$ cat config.mk
export PLATFORM = ihp-sg13g2
export DESIGN_NAME = branch_ctrl_flat
export DESIGN_NICKNAME = d
export VERILOG_FILES = /design/src/rtl/branch_ctrl_if.sv /design/src/rtl/branch_ctrl.sv /design/src/flat_wrapper.sv
export SDC_FILE = /design/constraint.sdc
export NUM_CORES = 1
export LEC_CHECK = 0
export BUFFER_PORTS_ARGS = -buffer_cell sg13g2_buf_2
export CORE_UTILIZATION = 30
export DETAILED_ROUTE_END_ITERATION = 10
export GPL_ROUTABILITY_DRIVEN = 0
export PLACE_DENSITY = 0.54
export SLEW_MARGIN = 10
export SYNTH_ARGS = -nofsm -noshare
export SYNTH_HDL_FRONTEND = slang
export SYNTH_SLANG_ARGS = --single-unit
$ cat constraint.sdc
create_clock -name clk -period 5.1 [get_ports clk]
set_clock_uncertainty 0.15 [all_clocks]
set_input_delay 1.02 -clock clk [delete_from_list [all_inputs] [get_ports clk]]
set_output_delay 1.02 -clock clk [all_outputs]
set_load 0.05 [all_outputs]
$ cat src/rtl/branch_ctrl_if.sv
// Bundle between the ID-stage branch sequencer and the pipeline.
// It carries hazard/forwarding inputs, redirect/stall outputs and the perf counters.
interface branch_ctrl_if;
  logic        id_branch;
  logic        id_uses_rt;
  logic [4:0]  id_rs;
  logic [4:0]  id_rt;
  logic [31:0] id_target;
  logic        ex_regwrite;
  logic        ex_memtoreg;
  logic [4:0]  ex_writereg;
  logic        mem_regwrite;
  logic        mem_memtoreg;
  logic [4:0]  mem_writereg;
  logic        flush;
  logic        cmp_taken;
  logic        stall;
  logic        fwd_a;
  logic        fwd_b;
  logic        redirect;
  logic [31:0] pc_target;
  logic [31:0] branch_cnt;
  logic [31:0] taken_cnt;
  logic [31:0] stall_cnt;

  modport master (
    output id_branch, id_uses_rt, id_rs, id_rt, id_target,
           ex_regwrite, ex_memtoreg, ex_writereg,
           mem_regwrite, mem_memtoreg, mem_writereg,
           flush, cmp_taken,
    input  stall, fwd_a, fwd_b, redirect, pc_target,
           branch_cnt, taken_cnt, stall_cnt
  );

  modport slave (
    input  id_branch, id_uses_rt, id_rs, id_rt, id_target,
           ex_regwrite, ex_memtoreg, ex_writereg,
           mem_regwrite, mem_memtoreg, mem_writereg,
           flush, cmp_taken,
    output stall, fwd_a, fwd_b, redirect, pc_target,
           branch_cnt, taken_cnt, stall_cnt
  );
endinterface

$ cat src/rtl/branch_ctrl.sv
// ID-stage branch sequencer: stalls on operand hazards, selects comparator
// forwarding, issues the delay-slot PC redirect and keeps perf counters.
module branch_ctrl (
  input  logic         clk,
  input  logic         rst,
  branch_ctrl_if.slave bus
);

  typedef enum logic [1:0] {
    IDLE    = 2'd0,
    STALL   = 2'd1,
    RESOLVE = 2'd2
  } state_t;

  state_t      state, state_nx;
  logic        stall_c, resolve_c;
  logic [1:0]  haz_rs, haz_rt, haz;
  logic [31:0] branch_cnt_q, taken_cnt_q, stall_cnt_q;

  // Cycles a source register must wait: 2 behind an EX load, 1 behind an EX
  // ALU op or a MEM load. r0 is hardwired and never waits.
  function automatic logic [1:0] dep_cycles(
    input logic [4:0] r,
    input logic       ex_rw,  input logic ex_mtr,  input logic [4:0] ex_wr,
    input logic       mem_rw, input logic mem_mtr, input logic [4:0] mem_wr
  );
    logic ex_hit, mem_hit;
    ex_hit  = ex_rw  && (r != 5'd0) && (r == ex_wr);
    mem_hit = mem_rw && (r != 5'd0) && (r == mem_wr);
    if (ex_hit && ex_mtr)                 return 2'd2;
    else if (ex_hit || (mem_hit && mem_mtr)) return 2'd1;
    else                                  return 2'd0;
  endfunction

  always_comb begin
    haz_rs = dep_cycles(bus.id_rs, bus.ex_regwrite, bus.ex_memtoreg, bus.ex_writereg,
                        bus.mem_regwrite, bus.mem_memtoreg, bus.mem_writereg);
    haz_rt = bus.id_uses_rt
           ? dep_cycles(bus.id_rt, bus.ex_regwrite, bus.ex_memtoreg, bus.ex_writereg,
                        bus.mem_regwrite, bus.mem_memtoreg, bus.mem_writereg)
           : 2'd0;
    // Both operands wait in parallel, so the worse one sets the stall length.
    haz    = (haz_rs > haz_rt) ? haz_rs : haz_rt;
  end

  // NOTE: sequential state uses non-blocking (<=) so every flop samples
  // pre-edge values; combinational blocks use blocking (=).
  always_ff @(posedge clk or posedge rst) begin
    if (rst) state <= IDLE;
    else     state <= state_nx;
  end

  // NOTE: every output of this block gets a default first, so no path can
  // leave a value unassigned and infer a latch.
  always_comb begin
    state_nx  = state;
    stall_c   = 1'b0;
    resolve_c = 1'b0;
    unique case (state)
      IDLE: begin
        if (bus.id_branch) begin
          unique case (haz)
            2'd0:    resolve_c = 1'b1;
            2'd1:    begin stall_c = 1'b1; state_nx = RESOLVE; end
            default: begin stall_c = 1'b1; state_nx = STALL;   end
          endcase
        end
      end
      STALL: begin
        stall_c  = 1'b1;
        state_nx = RESOLVE;
      end
      RESOLVE: begin
        resolve_c = 1'b1;
        state_nx  = IDLE;
      end
      default: state_nx = IDLE;
    endcase
    if (bus.flush) begin
      stall_c   = 1'b0;
      resolve_c = 1'b0;
      state_nx  = IDLE;
    end
  end

  // Outputs are held at their reset values while rst is high, so an
  // asynchronous reset drops stall without waiting for an edge.
  always_comb begin
    bus.stall     = stall_c & ~rst;
    bus.redirect  = resolve_c & bus.cmp_taken & ~rst;
    bus.pc_target = bus.redirect ? bus.id_target : 32'd0;
    bus.fwd_a     = ~rst & bus.mem_regwrite & ~bus.mem_memtoreg &
                    (bus.id_rs != 5'd0) & (bus.id_rs == bus.mem_writereg);
    bus.fwd_b     = ~rst & bus.mem_regwrite & ~bus.mem_memtoreg &
                    (bus.id_rt != 5'd0) & (bus.id_rt == bus.mem_writereg);
  end

  always_ff @(posedge clk or posedge rst) begin
    if (rst) begin
      branch_cnt_q <= 32'd0;
      taken_cnt_q  <= 32'd0;
      stall_cnt_q  <= 32'd0;
    end else begin
      if (resolve_c)                 branch_cnt_q <= branch_cnt_q + 32'd1;
      if (resolve_c && bus.cmp_taken) taken_cnt_q  <= taken_cnt_q + 32'd1;
      if (stall_c)                   stall_cnt_q  <= stall_cnt_q + 32'd1;
    end
  end

  assign bus.branch_cnt = branch_cnt_q;
  assign bus.taken_cnt  = taken_cnt_q;
  assign bus.stall_cnt  = stall_cnt_q;

endmodule

$ cat src/flat_wrapper.sv
// flat-port wrapper written by rule: the top's interface ports become plain ports
module branch_ctrl_flat 
  (clk, rst, bus_id_branch, bus_id_uses_rt, bus_id_rs, bus_id_rt, bus_id_target, bus_ex_regwrite, bus_ex_memtoreg, bus_ex_writereg, bus_mem_regwrite, bus_mem_memtoreg, bus_mem_writereg, bus_flush, bus_cmp_taken, bus_stall, bus_fwd_a, bus_fwd_b, bus_redirect, bus_pc_target, bus_branch_cnt, bus_taken_cnt, bus_stall_cnt);
  branch_ctrl_if bus_i ();
  input  logic clk;
  input  logic rst;
  input wire logic [$bits(bus_i.id_branch)-1:0] bus_id_branch;
  input wire logic [$bits(bus_i.id_uses_rt)-1:0] bus_id_uses_rt;
  input wire logic [$bits(bus_i.id_rs)-1:0] bus_id_rs;
  input wire logic [$bits(bus_i.id_rt)-1:0] bus_id_rt;
  input wire logic [$bits(bus_i.id_target)-1:0] bus_id_target;
  input wire logic [$bits(bus_i.ex_regwrite)-1:0] bus_ex_regwrite;
  input wire logic [$bits(bus_i.ex_memtoreg)-1:0] bus_ex_memtoreg;
  input wire logic [$bits(bus_i.ex_writereg)-1:0] bus_ex_writereg;
  input wire logic [$bits(bus_i.mem_regwrite)-1:0] bus_mem_regwrite;
  input wire logic [$bits(bus_i.mem_memtoreg)-1:0] bus_mem_memtoreg;
  input wire logic [$bits(bus_i.mem_writereg)-1:0] bus_mem_writereg;
  input wire logic [$bits(bus_i.flush)-1:0] bus_flush;
  input wire logic [$bits(bus_i.cmp_taken)-1:0] bus_cmp_taken;
  output wire logic [$bits(bus_i.stall)-1:0] bus_stall;
  output wire logic [$bits(bus_i.fwd_a)-1:0] bus_fwd_a;
  output wire logic [$bits(bus_i.fwd_b)-1:0] bus_fwd_b;
  output wire logic [$bits(bus_i.redirect)-1:0] bus_redirect;
  output wire logic [$bits(bus_i.pc_target)-1:0] bus_pc_target;
  output wire logic [$bits(bus_i.branch_cnt)-1:0] bus_branch_cnt;
  output wire logic [$bits(bus_i.taken_cnt)-1:0] bus_taken_cnt;
  output wire logic [$bits(bus_i.stall_cnt)-1:0] bus_stall_cnt;
  assign bus_i.id_branch = bus_id_branch;
  assign bus_i.id_uses_rt = bus_id_uses_rt;
  assign bus_i.id_rs = bus_id_rs;
  assign bus_i.id_rt = bus_id_rt;
  assign bus_i.id_target = bus_id_target;
  assign bus_i.ex_regwrite = bus_ex_regwrite;
  assign bus_i.ex_memtoreg = bus_ex_memtoreg;
  assign bus_i.ex_writereg = bus_ex_writereg;
  assign bus_i.mem_regwrite = bus_mem_regwrite;
  assign bus_i.mem_memtoreg = bus_mem_memtoreg;
  assign bus_i.mem_writereg = bus_mem_writereg;
  assign bus_i.flush = bus_flush;
  assign bus_i.cmp_taken = bus_cmp_taken;
  assign bus_stall = bus_i.stall;
  assign bus_fwd_a = bus_i.fwd_a;
  assign bus_fwd_b = bus_i.fwd_b;
  assign bus_redirect = bus_i.redirect;
  assign bus_pc_target = bus_i.pc_target;
  assign bus_branch_cnt = bus_i.branch_cnt;
  assign bus_taken_cnt = bus_i.taken_cnt;
  assign bus_stall_cnt = bus_i.stall_cnt;
  branch_ctrl u_core (.clk(clk), .rst(rst), .bus(bus_i));
endmodule
$ cat ihp-sg13g2_excerpts/config.mk
# Excerpt of ihp-sg13g2/config.mk
# A value set with ?= is a default, which the design's own settings replace.
export DONT_USE_CELLS += \
sg13g2_lgcp_1 \
sg13g2_sighold \
sg13g2_slgcp_1 \
sg13g2_dfrbp_2
export CORE_MARGIN ?= 17.5
export PLACE_DENSITY ?= 0.65
export MIN_ROUTING_LAYER    ?= Metal2
export MAX_ROUTING_LAYER    ?= Metal5
$ cat ihp-sg13g2_excerpts/tech.lef
# Excerpt of ihp-sg13g2/lef/sg13g2_tech.lef
LAYER Metal2
  TYPE ROUTING ;
  DIRECTION VERTICAL ;
  PITCH 0.48 ;
  WIDTH 0.20 ;
END Metal2
LAYER Metal3
  TYPE ROUTING ;
  DIRECTION HORIZONTAL ;
  PITCH 0.42 ;
  WIDTH 0.20 ;
END Metal3
LAYER Metal4
  TYPE ROUTING ;
  DIRECTION VERTICAL ;
  PITCH 0.48 ;
  WIDTH 0.20 ;
END Metal4
LAYER Metal5
  TYPE ROUTING ;
  DIRECTION HORIZONTAL ;
  PITCH 0.42 ;
  WIDTH 0.20 ;
END Metal5
# Excerpt of ihp-sg13g2/lef/sg13g2_stdcell.lef
SITE CoreSite
  CLASS CORE ;
  SIZE 0.48 BY 3.78 ;
END CoreSite
$ cat ihp-sg13g2_excerpts/setRC.tcl
# Excerpt of ihp-sg13g2/setRC.tcl
# kohm/um and pF/um, for estimates until the routed wires are extracted.
set_layer_rc -layer Metal2 -resistance 2.53519E-03 -capacitance 1.69121E-04
set_layer_rc -layer Metal3 -resistance 1.54329E-03 -capacitance 1.82832E-04
set_layer_rc -layer Metal4 -resistance 6.31424E-04 -capacitance 1.66454E-04
set_layer_rc -layer Metal5 -resistance 6.84051E-04 -capacitance 8.57431E-05
set_wire_rc -signal -resistance 2.07259E-03 -capacitance 1.73072E-04
set_wire_rc -clock -resistance 2.48603E-03 -capacitance 1.44812E-04
$ cat ihp-sg13g2_excerpts/cells.lib
/* An excerpt, not the whole library; the values are those that the flow read. It holds, for a
   selection of cell families, the type with the most instances after synthesis (run 1). It also
   covers part of the worst setup path after layout (run 1). Some of that path's arcs have their
   delay table, with only the index points near the path's slews and loads. Where several tables fit
   an arc's edges, the slowest sets its delay; tables that set no delay on this path are left out.
   The other tables are samples, cut to their first index points. Other cells, attributes and tables
   are omitted. */
/* ihp-sg13g2/lib/sg13g2_stdcell_typ_1p20V_25C.lib */
library (sg13g2_stdcell_typ_1p20V_25C) {
  delay_model : table_lookup;
  capacitive_load_unit (1,pf);
  leakage_power_unit : "1pW";
  time_unit : "1ns";
  voltage_unit : "1V";
  nom_temperature : 25;
  nom_voltage : 1.2;
  operating_conditions (sg13g2_stdcell_typ_1p20V_25C) {
    process : 1;
    temperature : 25;
    voltage : 1.2;
  }
  power_lut_template (POWER_7x7ds1) {
    variable_1 : input_transition_time;
    variable_2 : total_output_net_capacitance;
  }
  lu_table_template (TIMING_DELAY_7x7ds1) {
    variable_1 : input_net_transition;
    variable_2 : total_output_net_capacitance;
  }
  power_lut_template (passive_POWER_7x1ds1) {
    variable_1 : input_transition_time;
  }
  cell (sg13g2_a22oi_1) {
    area : 10.8486;
    pin (Y) {
      direction : "output";
      function : "!((A1*A2)+(B1*B2))";
      timing () {
        related_pin : "B2";
        timing_sense : negative_unate;
        timing_type : combinational;
        when : "(A1 * !A2)";
        cell_rise (TIMING_DELAY_7x7ds1) {
          index_1 ("0.0966, 0.174, 0.3294");
          index_2 ("0.0234, 0.039");
          values ( \
            "0.216653, 0.307048", \
            "0.250369, 0.341671", \
            "0.310258, 0.410019" \
          );
        }
      }
    }
    pin (A1) {
      direction : "input";
      capacitance : 0.00310361;
    }
    pin (A2) {
      direction : "input";
      capacitance : 0.00309569;
    }
    pin (B1) {
      direction : "input";
      capacitance : 0.00303787;
    }
    pin (B2) {
      direction : "input";
      capacitance : 0.00301539;
    }
  }
  cell (sg13g2_and2_1) {
    area : 9.072;
    cell_leakage_power : 137.61;
    pin (X) {
      direction : "output";
      function : "(A*B)";
      timing () {
        related_pin : "B";
        timing_sense : positive_unate;
        timing_type : combinational;
        cell_rise (TIMING_DELAY_7x7ds1) {
          index_1 ("0.0186, 0.0966, 0.174, 0.3294, 0.6408");
          index_2 ("0.001, 0.0234");
          values ( \
            "0.0708644, 0.139707", \
            "0.101782, 0.171414", \
            "0.12286, 0.19369", \
            "0.153264, 0.226618", \
            "0.194895, 0.275986" \
          );
        }
      }
    }
    pin (A) {
      direction : "input";
      capacitance : 0.00254256;
    }
    pin (B) {
      direction : "input";
      capacitance : 0.00253612;
    }
  }
  cell (sg13g2_buf_2) {
    area : 9.072;
    cell_leakage_power : 181.545;
    pin (X) {
      direction : "output";
      function : "A";
      timing () {
        related_pin : "A";
        timing_sense : positive_unate;
        timing_type : combinational;
        cell_rise (TIMING_DELAY_7x7ds1) {
          index_1 ("0.0186, 0.0966, 0.174");
          index_2 ("0.001, 0.0468, 0.078, 0.1296");
          values ( \
            "0.0560683, 0.126202, 0.169967, 0.241918", \
            "0.0935084, 0.164723, 0.20844, 0.280341", \
            "0.117733, 0.190429, 0.234213, 0.306203" \
          );
        }
        cell_fall (TIMING_DELAY_7x7ds1) {
          index_1 ("0.0186, 0.0966");
          index_2 ("0.001, 0.0468, 0.078");
          values ( \
            "0.0610477, 0.122568, 0.157706", \
            "0.0973287, 0.160149, 0.195372" \
          );
        }
      }
    }
    pin (A) {
      direction : "input";
      capacitance : 0.00261926;
    }
  }
  cell (sg13g2_dfrbpq_1) {
    area : 48.9888;
    cell_leakage_power : 510.516;
    pin (Q) {
      direction : "output";
      function : "IQ";
    }
    pin (CLK) {
      direction : "input";
      capacitance : 0.00276968;
      internal_power () {
        rise_power (passive_POWER_7x1ds1) {
          index_1 ("0.0186, 0.0966");
          values ( \
            "0.0110468, 0.0106605" \
          );
        }
      }
    }
    pin (D) {
      direction : "input";
      capacitance : 0.00141962;
    }
    pin (RESET_B) {
      direction : "input";
      capacitance : 0.00508666;
    }
    ff (IQ,IQN) {
      clear : "RESET_B'";
      clocked_on : "CLK";
      next_state : "D";
    }
  }
  cell (sg13g2_nand2_1) {
    area : 7.2576;
    cell_leakage_power : 81.2456;
    pin (Y) {
      direction : "output";
      function : "!(A*B)";
    }
    pin (A) {
      direction : "input";
      capacitance : 0.00288593;
    }
    pin (B) {
      direction : "input";
      capacitance : 0.00297812;
    }
  }
  cell (sg13g2_nand3_1) {
    area : 9.072;
    pin (Y) {
      direction : "output";
      function : "!(A*B*C)";
      timing () {
        related_pin : "B";
        timing_sense : negative_unate;
        timing_type : combinational;
        cell_fall (TIMING_DELAY_7x7ds1) {
          index_1 ("0.0966, 0.174, 0.3294");
          index_2 ("0.001, 0.0234");
          values ( \
            "0.0793009, 0.223065", \
            "0.0964369, 0.254611", \
            "0.119542, 0.308527" \
          );
        }
      }
    }
    pin (A) {
      direction : "input";
      capacitance : 0.00287977;
    }
    pin (B) {
      direction : "input";
      capacitance : 0.00300949;
    }
    pin (C) {
      direction : "input";
      capacitance : 0.00297917;
    }
  }
  cell (sg13g2_nor4_1) {
    area : 10.8864;
    pin (Y) {
      direction : "output";
      function : "!(A+B+C+D)";
      timing () {
        related_pin : "A";
        timing_sense : negative_unate;
        timing_type : combinational;
        cell_rise (TIMING_DELAY_7x7ds1) {
          index_1 ("0.0186, 0.0966");
          index_2 ("0.001, 0.0234");
          values ( \
            "0.11587, 0.382602", \
            "0.141161, 0.408673" \
          );
        }
      }
    }
    pin (A) {
      direction : "input";
      capacitance : 0.00298675;
    }
    pin (B) {
      direction : "input";
      capacitance : 0.003003;
    }
    pin (C) {
      direction : "input";
      capacitance : 0.00297233;
    }
    pin (D) {
      direction : "input";
      capacitance : 0.00283259;
    }
  }
  cell (sg13g2_o21ai_1) {
    area : 9.072;
    pin (Y) {
      direction : "output";
      function : "!((A1+A2)*B1)";
      timing () {
        related_pin : "A2";
        timing_sense : negative_unate;
        timing_type : combinational;
        cell_rise (TIMING_DELAY_7x7ds1) {
          index_1 ("0.0186, 0.0966");
          index_2 ("0.001, 0.0234, 0.039");
          values ( \
            "0.0584838, 0.216364, 0.323736", \
            "0.0878974, 0.251992, 0.359716" \
          );
        }
      }
    }
    pin (A1) {
      direction : "input";
      capacitance : 0.00337155;
    }
    pin (A2) {
      direction : "input";
      capacitance : 0.0033406;
    }
    pin (B1) {
      direction : "input";
      capacitance : 0.00320963;
    }
  }
  cell (sg13g2_xnor2_1) {
    area : 14.5152;
    cell_leakage_power : 194.767;
    pin (Y) {
      direction : "output";
      function : "!(A^B)";
      internal_power () {
        related_pin : "B";
        rise_power (POWER_7x7ds1) {
          index_1 ("0.0186, 0.0966, 0.174");
          index_2 ("0.001, 0.0234, 0.039");
          values ( \
            "0.00795466, 0.0079216, 0.00774113", \
            "0.00761747, 0.00777512, 0.00773681", \
            "0.00762305, 0.00778906, 0.00773407" \
          );
        }
      }
    }
    pin (A) {
      direction : "input";
      capacitance : 0.00562179;
    }
    pin (B) {
      direction : "input";
      capacitance : 0.00508831;
    }
  }
}
# The excerpt's cells in the synthesized netlist (run 1)

Cells by type:

| cell             | count | total area (um^2) |
|---|---|---|
| dfrbpq_1         | 98    | 4,800.9 |
| xnor2_1          | 86    | 1,248.3 |
| and2_1           | 58    | 526.2 |
| nand2_1          | 36    | 261.3 |
| nand3_1          | 34    | 308.4 |
| buf_2            | 8     | 72.6 |
| o21ai_1          | 8     | 72.6 |
| nor4_1           | 6     | 65.3 |
| a22oi_1          | 2     | 21.7 |
| other types (17) | 139   | 1,701.9 |
| all cells        | 475   | 9,079.2 |

# Worst setup path after layout (run 1), arc by arc

Loads are pin plus wire capacitance. Wire resistance can move a delay away from a plain table lookup.

Path kind: input-to-output
Input arrival: 1.0200 ns

Arc by arc:

| cell     | arc   | edges      | wire delay to the input (ns) | input transition (ns) | load (pF) | cell delay (ns) |
|---|---|---|---|---|---|---|
| buf_2    | A->X  | fall->fall | 0.0000                       | 0.0001                | 0.0211    | 0.0792 |
| nor4_1   | A->Y  | fall->rise | 0.0002                       | 0.0436                | 0.0116    | 0.2506 |
| a221oi_1 | A2->Y | rise->fall | 0.0002                       | 0.2450                | 0.0078    | 0.1660 |
| a22oi_1  | B2->Y | fall->rise | 0.0001                       | 0.1160                | 0.0289    | 0.2569 |
| nand3_1  | B->Y  | rise->fall | 0.0003                       | 0.2695                | 0.0036    | 0.1314 |
| o21ai_1  | A2->Y | fall->rise | 0.0000                       | 0.0853                | 0.0172    | 0.2014 |
| and2_1   | B->X  | rise->rise | 0.0003                       | 0.2004                | 0.0119    | 0.1625 |
| buf_1    | A->X  | rise->rise | 0.0002                       | 0.0632                | 0.0266    | 0.1435 |
| buf_1    | A->X  | rise->rise | 0.0002                       | 0.1145                | 0.0212    | 0.1475 |
| buf_1    | A->X  | rise->rise | 0.0003                       | 0.0943                | 0.0270    | 0.1582 |
| and2_1   | B->X  | rise->rise | 0.0005                       | 0.1164                | 0.0066    | 0.1248 |
| buf_2    | A->X  | rise->rise | 0.0001                       | 0.0410                | 0.0543    | 0.1472 |

Arrival time: 2.9924 ns
Data required time: 3.9300 ns
Setup slack: 0.9376 ns

==> qor.txt, run 1 <==
status: finished, violations left
violated checks: fanout limit
final setup fails: 0
register area share after synthesis: 52.9%
DIE AREA: 43,700 sq um
max-fanout violation count: 1
worst skew pair latency: 300 ps
final-report max-slew violation count: 0
post-synth top area cell: dfrbpq_1
Cell Pwr Density: 176 nW/um^2
fill cell count: 1,833
min-delay src: u_core.bus.taken_cnt[31]
setup TNS: 0 ps
unique cell type count in the Yosys netlist: 26
initial core utilization: 30.8%
max cap viols: 0
R2R Setup Slk: 2970 ps
DRC: 0
Final HPWL DP: 16.7 mm
vias: 4,064
largest net degree at the start of global routing: 17
Ys Warns: 1
post-layout min period: 4160 ps
Post-Syn Area: 9080 sq um
RSZ-0062 raised after global routing: false
Syn Inst Count: 475
reg2reg start: u_core.bus.branch_cnt[0]
vias in the first global route: 4,273
share of cells above drive strength 1: 29.8%
Final nets: 762
commonest cells in the netlist: dfrbpq_1, xnor2_1, and2_1, nand2_1, nand3_1
first-pass GRT wire length: 31.1 mm
Final ANT Viol Nets: 0
Slew headroom: 83.9%
Synth Register Bits: 98
WS Path Type: in2out
CTS root buffer: buf_8
Worst-path clk slew: 30 ps
CTS tree: built
H-tree depth: 4
initial antenna violation count: 0
hold crit path type: reg2reg
PortBufs: 193
Site Rows: 45
# diodes: 0
post-cts repair resize count: 0
FF+latch area: 4800 sq um
post-DR wirelength/cell: 28.6 um
synth top area cells: dfrbpq_1, xnor2_1, and2_1
crit path DAT: 2990 ps
Mean Syn Cell Area: 19.1 sq um
Final period util: 81.6%
most common flop cell mapped by yosys: dfrbpq_1
DR WL Metal3: 9.73 mm
top-count cell post-synth: dfrbpq_1
total core area: 29,500 sq um
Metal4 Routed Length: 243 um
GR Util All Layers: 6.22%
total power: 0.00204 W
Ports: 194
Max IR drop VDD: 3090 uV
Iteration-0 DRC Markers: 203
Final Hold Fails: 0
CP endpoint kind: output port
area of the multi-input gates: 3930 sq um
postcts setup bufs: 0
Die X: 209 um
CTS Hold Buffers Added: 0
worst-path maximum fanout: 8
Total Routed Length: 20.4 mm
Syn Nets: 537
Layout area overhead: 27.8%
Setup crit start kind: primary input
tap cell count: 0
Worst-Margin Slew: 405 ps
maximum buffer depth of the clock tree: 2
Peak Freq: 240 MHz
die span in y: 209 um
Overflow after GRT: 0
total clock buffers created by CTS: 17
CTS sink count: 98
P_leak: 1190 nW
Crit. Startpoint: bus_id_rs[2]
Yosys top cell area share: 52.9%
WP data required: 3930 ps
DR pass1 iterations: 4
wl on Metal2: 10.4 mm
vias per inst: 5.71
-- power breakdown --
group / switching (W) / total, W / internal, W
Sequential: 0.0000347 / 0.00113 / 0.00110
Combinational: 0.000127 / 0.000192 / 0.0000647
Clock: 0.000241 / 0.000719 / 0.000478
Total: 0.000403 / 0.00204 / 0.00164
-- final timing paths --
path                                        endpoint  cells past startpoint
max reg2reg                u_core.bus.branch_cnt[28]                      8
min in group asynchronous    u_core.bus.stall_cnt[0]                      2
min                         u_core.bus.taken_cnt[31]                      1
max                                bus_pc_target[19]                     12
max in group asynchronous    u_core.bus.taken_cnt[7]                      6
min reg2reg                 u_core.bus.taken_cnt[31]                      1
-- routing by layer --
metal	part of all wire, %	global-route usage, %	vias up
Metal3	48	10.6	51
Metal1	-	-	2162
Metal2	51	14.7	1851
Metal5	0	0	-
Metal4	1.2	0.0100	0
-- layout by cell type, fill, tap and decap left out, types with 18 or more instances in the layout --
cell / count
and4_1: 18
buf_2: 193
xnor2_1: 86
buf_1: 35
nand4_1: 31
nand3_1: 34
and2_1: 58
nand2_1: 36
inv_1: 22
dfrbpq_1: 98
xor2_1: 26
-- critical path: stages --
cell      delay [ps]
buf_2             80
nor4_1           250
a221oi_1         170
a22oi_1          260
nand3_1          130
o21ai_1          200
and2_1           160
buf_1            140
buf_1            150
buf_1            160
and2_1           120
buf_2            150
-- through the flow --
| stage | setup slack, ps | std cells | hold WS [ps] | utilization, % | area [sq um] |
|---|---|---|---|---|---|
| 6_report | 938 | 712 | 128 | 39.4 | 11600 |
| 4_1_cts | 955 | 712 | 136 | 39.4 | 11600 |
| 3_3_place_gp | 1090 | 681 | 120 | 36.6 | 10800 |
| 2_1_floorplan | 750 | 475 | 112 | - | 9080 |
| 5_1_grt | 733 | 712 | 148 | 39.4 | 11600 |
| 3_5_place_dp | 957 | 681 | 127 | 36.6 | 10800 |
-- logic make-up after synthesis --
| family | count (synthesis) | synth area share (%) |
|---|---|---|
| buffers and inverters | 30 | 3.82 |
| AND/OR/NAND/NOR | 219 | 23.5 |
| AO/OA/AOI/OAI | 16 | 1.94 |
| XOR/XNOR | 112 | 17.9 |
| flip-flops | 98 | 52.9 |
-- layout make-up --
| class | instances | area share [%] |
|---|---|---|
| timing repair buffer | 228 | 17.3 |
| clock inverter | 14 | 0.657 |
| multi-input combinational | 347 | 33.9 |
| sequential | 98 | 41.4 |
| inverter | 8 | 0.375 |
| clock buffer | 17 | 6.46 |
-- state kept, by name (all words and copies together) (netlist names) --
name                   cells
u_core.bus.branch_cnt     32
u_core.bus.stall_cnt      32
u_core.bus.taken_cnt      32
u_core.state               2
Note: power is estimated with default switching activity, not from simulation.
==> run 2, diff against run 1 <==
--- a/config.mk
+++ b/config.mk
@@ -9,7 +9,7 @@
 export CORE_UTILIZATION = 30
 export DETAILED_ROUTE_END_ITERATION = 10
 export GPL_ROUTABILITY_DRIVEN = 0
-export PLACE_DENSITY = 0.54
+export PLACE_DENSITY = 0.56
 export SLEW_MARGIN = 10
 export SYNTH_ARGS = -nofsm -noshare
 export SYNTH_HDL_FRONTEND = slang
==> constraint.sdc (replaced) <==
create_clock -name clk -period 3.61 [get_ports clk]
set_clock_uncertainty 0.15 [all_clocks]
set_input_delay 0.722 -clock clk [delete_from_list [all_inputs] [get_ports clk]]
set_output_delay 0.722 -clock clk [all_outputs]
set_load 0.05 [all_outputs]
==> run 2 against run 1 <==
The flow still finishes with violations (fanout limit). Hold slack better by 2.3 ps. Final cell count is 0.28% higher. Total power is 41% higher. Worst setup slack worse by 640 ps. Wire length is 6.2% higher. Sequential power is 42% higher. Sequential share of layout area is 0.058 points lower. Clock power is 42% higher. Global-route usage is 0.38 points higher. Critical path depth is 1 lower. Critical path type unchanged. Highest routed layer unchanged.
==> qor.txt, run 2 (same netlist as run 1, synthesis figures left out) <==
critical-path cell list: buf_2 > nor4_1 > a221oi_1 > a22oi_1 > nor2_1 > o21ai_1 > and2_1 > buf_1 > buf_1 > and2_1 > buf_2
Worst-Margin Slew: 536 ps (+131 ps)
status: finished, violations left
Iteration-0 DRC Markers: 233 (+15%)
setup TNS: 0 ps (unchanged)
P_leak: 1190 nW (-0.21%)
final setup fails: 0 (unchanged)
CTS root buffer: buf_8
worst skew pair latency: 300 ps (about the same)
CTS sink count: 98 (unchanged)
Layout area overhead: 28.0%
vias: 4,124 (+1.5%)
Clock power frac: 35.2% (about the same)
WS Path Type: in2out
Final period util: 91.7%
RSZ-0062 raised after global routing: false
WP data required: 2740 ps (-1190 ps)
postcts setup bufs: 0 (unchanged)
combinational fraction of design power: 9.4% (about the same)
vias in the first global route: 4,207 (-1.5%)
Max IR drop VDD: 5460 uV (+77%)
internal power: 0.00232 W (+41%)
GR Util All Layers: 6.59% (+0.38 points)
post-DR wirelength/cell: 30.3 um (+5.9%)
Overflow after GRT: 0 (unchanged)
share of cells above drive strength 1: 29.8% (+0.057 points)
DR pass1 iterations: 4 (unchanged)
initial core utilization: 30.8% (unchanged)
crit path DAT: 2440 ps (-550 ps)
vias per inst: 5.78 (+1.2%)
CP endpoint kind: output port
DRC: 0 (unchanged)
die span in y: 209 um (unchanged)
# diodes: 0 (unchanged)
H-tree depth: 4 (unchanged)
Peak Freq: 302 MHz
Setup WS pre-CTS: 251 ps (-705 ps)
most common cell after layout, fill and taps aside: buf_2
Setup crit start kind: primary input
Worst-path clk slew: 30 ps (about the same)
Ports: 194 (unchanged)
total clock buffers created by CTS: 17 (unchanged)
CTS tree: built
hold_ws: 130 ps (+2.27 ps)
initial antenna violation count: 0 (unchanged)
total core area: 29,500 sq um (unchanged)
part of the power in registers: 55.4% (about the same)
sw frac: 19.7% (+0.035 points)
post-layout min period: 3310 ps
DIE AREA: 43,700 sq um (unchanged)
most frequent cells in the layout: buf_2, dfrbpq_1, xnor2_1, and2_1, buf_1
final-report max-slew violation count: 0 (unchanged)
biggest cell delay along the critical path: 220 ps (-40 ps)
DP Cell Count: 683 (+0.29%)
worst-path maximum fanout: 7 (-1)
Final nets: 764 (+0.26%)
Final Util: 39.4% (+0.055 points)
first-pass GRT wire length: 32.4 mm (+4.2%)
hold crit path type: reg2reg
CTS Hold Buffers Added: 0 (unchanged)
Finished Layout Cells: 714 (+0.28%)
Cell Pwr Density: 249 nW/um^2 (+41%)
NetSw: 0.000570 W (+42%)
Final ANT Viol Nets: 0 (unchanged)
largest net degree at the start of global routing: 17 (unchanged)
post-cts repair resize count: 0 (unchanged)
Total Routed Length: 21.6 mm (+6.2%)
violated checks: fanout limit
maximum buffer depth of the clock tree: 2 (unchanged)
max-fanout violation count: 1 (unchanged)
fill cell count: 1,827 (-0.33%)
max cap viols: 0 (unchanged)
Slew headroom: 78.6% (-5.2 points)
Die X: 209 um (unchanged)
PortBufs: 193 (unchanged)
Site Rows: 45 (unchanged)
Final Hold Fails: 0 (unchanged)
Final HPWL DP: 17.9 mm (+7.3%)
Crit-path slowest cell: a22oi_1
tap cell count: 0 (unchanged)
Setup WS post-layout: 301 ps (-637 ps)
[run 2: changes by cell type in the layout (fill, tap and decap cells not counted)]
cell | before | now
buf_1 | 35 | 37
inv_1 | 22 | 21
inv_2 | 0 | 1
[run 2: cell type report]
class	count	area (sq um)	share of cell area, %
sequential	98	4800	41.3
timing repair buffer	230	2020	17.4
multi-input combinational	347	3930	33.8
clock buffer	17	749	6.45
inverter	8	45.4	0.390
clock inverter	14	76.2	0.656
[run 2: layer usage]
metal   up-vias  global-route usage (%)  routed length [um]  share of wire [%]
Metal1     2164                       -                   -                  -
Metal2     1883                    15.8               11200                 52
Metal3       77                    11.0               10100                 47
Metal4        0                   0.110                 350                1.6
Metal5        -                       0                   0                  0
[run 2: final timing paths]
check                                          from                   endpoint  slack, ps  cells past startpoint
max                                    bus_id_rt[2]           bus_pc_target[7]        300                     11
min                        u_core.bus.stall_cnt[31]   u_core.bus.stall_cnt[31]        130                      1
max reg2reg                 u_core.bus.taken_cnt[2]   u_core.bus.taken_cnt[16]       1420                      8
min reg2reg                u_core.bus.stall_cnt[31]   u_core.bus.stall_cnt[31]        130                      1
max in group asynchronous                       rst   u_core.bus.stall_cnt[18]       1570                      7
min in group asynchronous                       rst  u_core.bus.branch_cnt[26]        570                      2
[run 2: power by group through the flow]
| stage | clock, W | combinational (W) | sequential, W |
|---|---|---|---|
| after global placement | 0 | 0.000273 | 0.00161 |
| after detailed placement | 0 | 0.000276 | 0.00162 |
| final | 0.00102 | 0.000273 | 0.00160 |
| after CTS | 0.00104 | 0.000277 | 0.00160 |
| after floorplan | 0 | 0.0000789 | 0.00170 |
| after global routing | 0.00108 | 0.000289 | 0.00161 |
[run 2: worst max-delay path, delay by kind of cell]
family	cells	cell delay, ps
AOI/OAI and AO/OA	3	560
buffers and inverters	4	520
and+or+nand+nor	4	630
[run 2: per-stage QoR]
stage               power [W]  area, sq um
finish                0.00289        11600
global route          0.00298        11600
CTS                   0.00292        11600
detailed placement    0.00189        10800
global placement      0.00188        10800
floorplan             0.00178         9080
==> run 3, diff against run 2 <==
--- a/config.mk
+++ b/config.mk
@@ -5,7 +5,7 @@
 export SDC_FILE = /design/constraint.sdc
 export NUM_CORES = 1
 export LEC_CHECK = 0
-export BUFFER_PORTS_ARGS = -buffer_cell sg13g2_buf_2
+export BUFFER_PORTS_ARGS = -buffer_cell sg13g2_buf_4
 export CORE_UTILIZATION = 30
 export DETAILED_ROUTE_END_ITERATION = 10
 export GPL_ROUTABILITY_DRIVEN = 0
==> run 3 against run 2 <==
The flow still finishes with violations (fanout limit). Hold slack better by 2.6 ps. Sequential share of layout area down 3.4 points. Final cell count down 0.28%. Combinational power up 14%. Register-to-register slack about the same. Sequential power about the same. Cell area up 8.9%. Die area unchanged. Utilization up 3.5 points. Fmax up 0.31%. Critical path type unchanged. Largest power group unchanged. Worst setup slack better by 10 ps. First-iteration DRC count up 14%.
==> qor.txt, run 3 (same netlist as run 1, synthesis figures left out) <==
Worst-Margin Slew: 491 ps (-45.4 ps)
PortBufs: 193 (unchanged)
maximum buffer depth of the clock tree: 2 (unchanged)
DR pass1 iterations: 4 (unchanged)
Final period util: 91.4% (-0.28 points)
post-DR wirelength/cell: 30.6 um (+0.87%)
CP endpoint kind: output port
Final Util: 43.0% (+3.5 points)
vias per inst: 5.69 (-1.5%)
post-cts repair resize count: 0 (unchanged)
DRC: 0 (unchanged)
postcts setup bufs: 0 (unchanged)
CTS root buffer: buf_8
# diodes: 0 (unchanged)
violated checks: fanout limit
CTS Hold Buffers Added: 0 (unchanged)
Final ANT Viol Nets: 0 (unchanged)
final setup fails: 0 (unchanged)
CTS sink count: 98 (unchanged)
vias in the first global route: 4,351 (+3.4%)
fill cell count: 1,750 (-4.2%)
R2R Setup Slk: 1420 ps (about the same)
min-delay src: u_core.bus.taken_cnt[31]
most frequent cells in the layout: buf_4, dfrbpq_1, xnor2_1, and2_1, nand2_1
initial antenna violation count: 0 (unchanged)
Ports: 194 (unchanged)
critical-path cell list: buf_4 > nor4_1 > a221oi_1 > a22oi_1 > nor2_1 > o21ai_1 > and2_1 > buf_2 > buf_1 > and2_1 > buf_4
Top delay family on crit path: simple AND/OR/NAND/NOR gates
Overflow after GRT: 0 (unchanged)
Final nets: 762 (-0.26%)
Total Routed Length: 21.8 mm (+0.59%)
H-tree depth: 4 (unchanged)
max-fanout violation count: 1 (unchanged)
most common cell after layout, fill and taps aside: buf_4
Final HPWL DP: 18.2 mm (+1.5%)
Layout area overhead: 39.4%
Worst-path clk slew: 30 ps (about the same)
Cell Pwr Density: 232 nW/um^2 (-6.9%)
Peak Freq: 303 MHz (+0.31%)
crit path DAT: 2430 ps (about the same)
die span in y: 209 um (unchanged)
share of cells above drive strength 1: 30.1% (+0.22 points)
CTS tree: built
reg2reg start: u_core.bus.taken_cnt[1]
P_leak: 1160 nW (-2.5%)
vias: 4,052 (-1.7%)
worst skew pair latency: 300 ps (about the same)
final-report max-slew violation count: 0 (unchanged)
Slew headroom: 80.4% (+1.8 points)
WP data required: 2740 ps (about the same)
initial core utilization: 30.8% (unchanged)
WS Path Type: in2out
max cap viols: 0 (unchanged)
hold crit path type: reg2reg
DIE AREA: 43,700 sq um (unchanged)
Setup crit start kind: primary input
biggest cell delay along the critical path: 220 ps (about the same)
Site Rows: 45 (unchanged)
status: finished, violations left
GR Util All Layers: 6.83% (+0.23 points)
hold_ws: 133 ps (+2.58 ps)
Final Hold Fails: 0 (unchanged)
WP buf/inv: 4 (unchanged)
first-pass GRT wire length: 33.7 mm (+4.1%)
setup TNS: 0 ps (unchanged)
Iteration-0 DRC Markers: 265 (+14%)
Max IR drop VDD: 2630 uV (-52%)
RSZ-0062 raised after global routing: false
worst-path maximum fanout: 8 (+1)
total core area: 29,500 sq um (unchanged)
post-layout min period: 3300 ps (-10.1 ps)
tap cell count: 0 (unchanged)
Crit-path slowest cell: nor4_1
Die X: 209 um (unchanged)
largest net degree at the start of global routing: 17 (unchanged)
Crit. Startpoint: bus_id_rt[2]
total clock buffers created by CTS: 17 (unchanged)
-- run 3: cell types whose count changed in the layout (fill, tap and decap cells not counted) --
cell	previous run	this run
buf_1	37	34
buf_2	193	1
buf_4	0	193
-- run 3: metal layers --
metal | vias up | global-route usage (%) | wire (um)
Metal1 | 2161 | - | -
Metal2 | 1838 | 16.5 | 11300
Metal3 | 53 | 11.3 | 10300
Metal4 | 0 | 0.0702 | 210
Metal5 | - | 0 | 0
-- run 3: worst paths after layout --
kind,to,depth (start not counted)
max,bus_pc_target[5],11
min,u_core.bus.taken_cnt[31],1
max reg2reg,u_core.bus.taken_cnt[22],8
min reg2reg,u_core.bus.taken_cnt[31],1
max in group asynchronous,u_core.bus.stall_cnt[29],7
min in group asynchronous,u_core.state[1],2
-- run 3: area by class of cell --
cell class / count / area (sq um) / area share, %
sequential: 98 / 4800 / 37.9
clock inverter: 14 / 76.2 / 0.602
clock buffer: 17 / 749 / 5.92
timing repair buffer: 228 / 3060 / 24.1
inverter: 8 / 45.4 / 0.358
multi-input combinational: 347 / 3930 / 31.1
-- run 3: report_power, final --
group,internal [W],switching (W)
Clock,0.000675,0.000339
Combinational,0.000133,0.000178
Sequential,0.00155,0.0000535
-- run 3: per-stage QoR --
stage | std cells | total power [W] | worst slack, ps | instance area [sq um]
2_1_floorplan | 475 | 0.00178 | 639 | 9080
3_3_place_gp | 681 | 0.00193 | 372 | 11800
3_5_place_dp | 681 | 0.00194 | 275 | 11800
4_1_cts | 712 | 0.00296 | 269 | 12700
5_1_grt | 712 | 0.00302 | 80.4 | 12700
6_report | 712 | 0.00293 | 311 | 12700
-- run 3: worst register-to-register path: cells and delay by family, from the launching register on --
| family | cells | stage delay [ps] |
|---|---|---|
| AND/OR/NAND/NOR | 5 | 870 |
| AO/OA/AOI/OAI | 1 | 420 |
| buffers and inverters | 1 | 270 |
| flip-flops | 1 | 240 |
| XOR/XNOR | 1 | 130 |
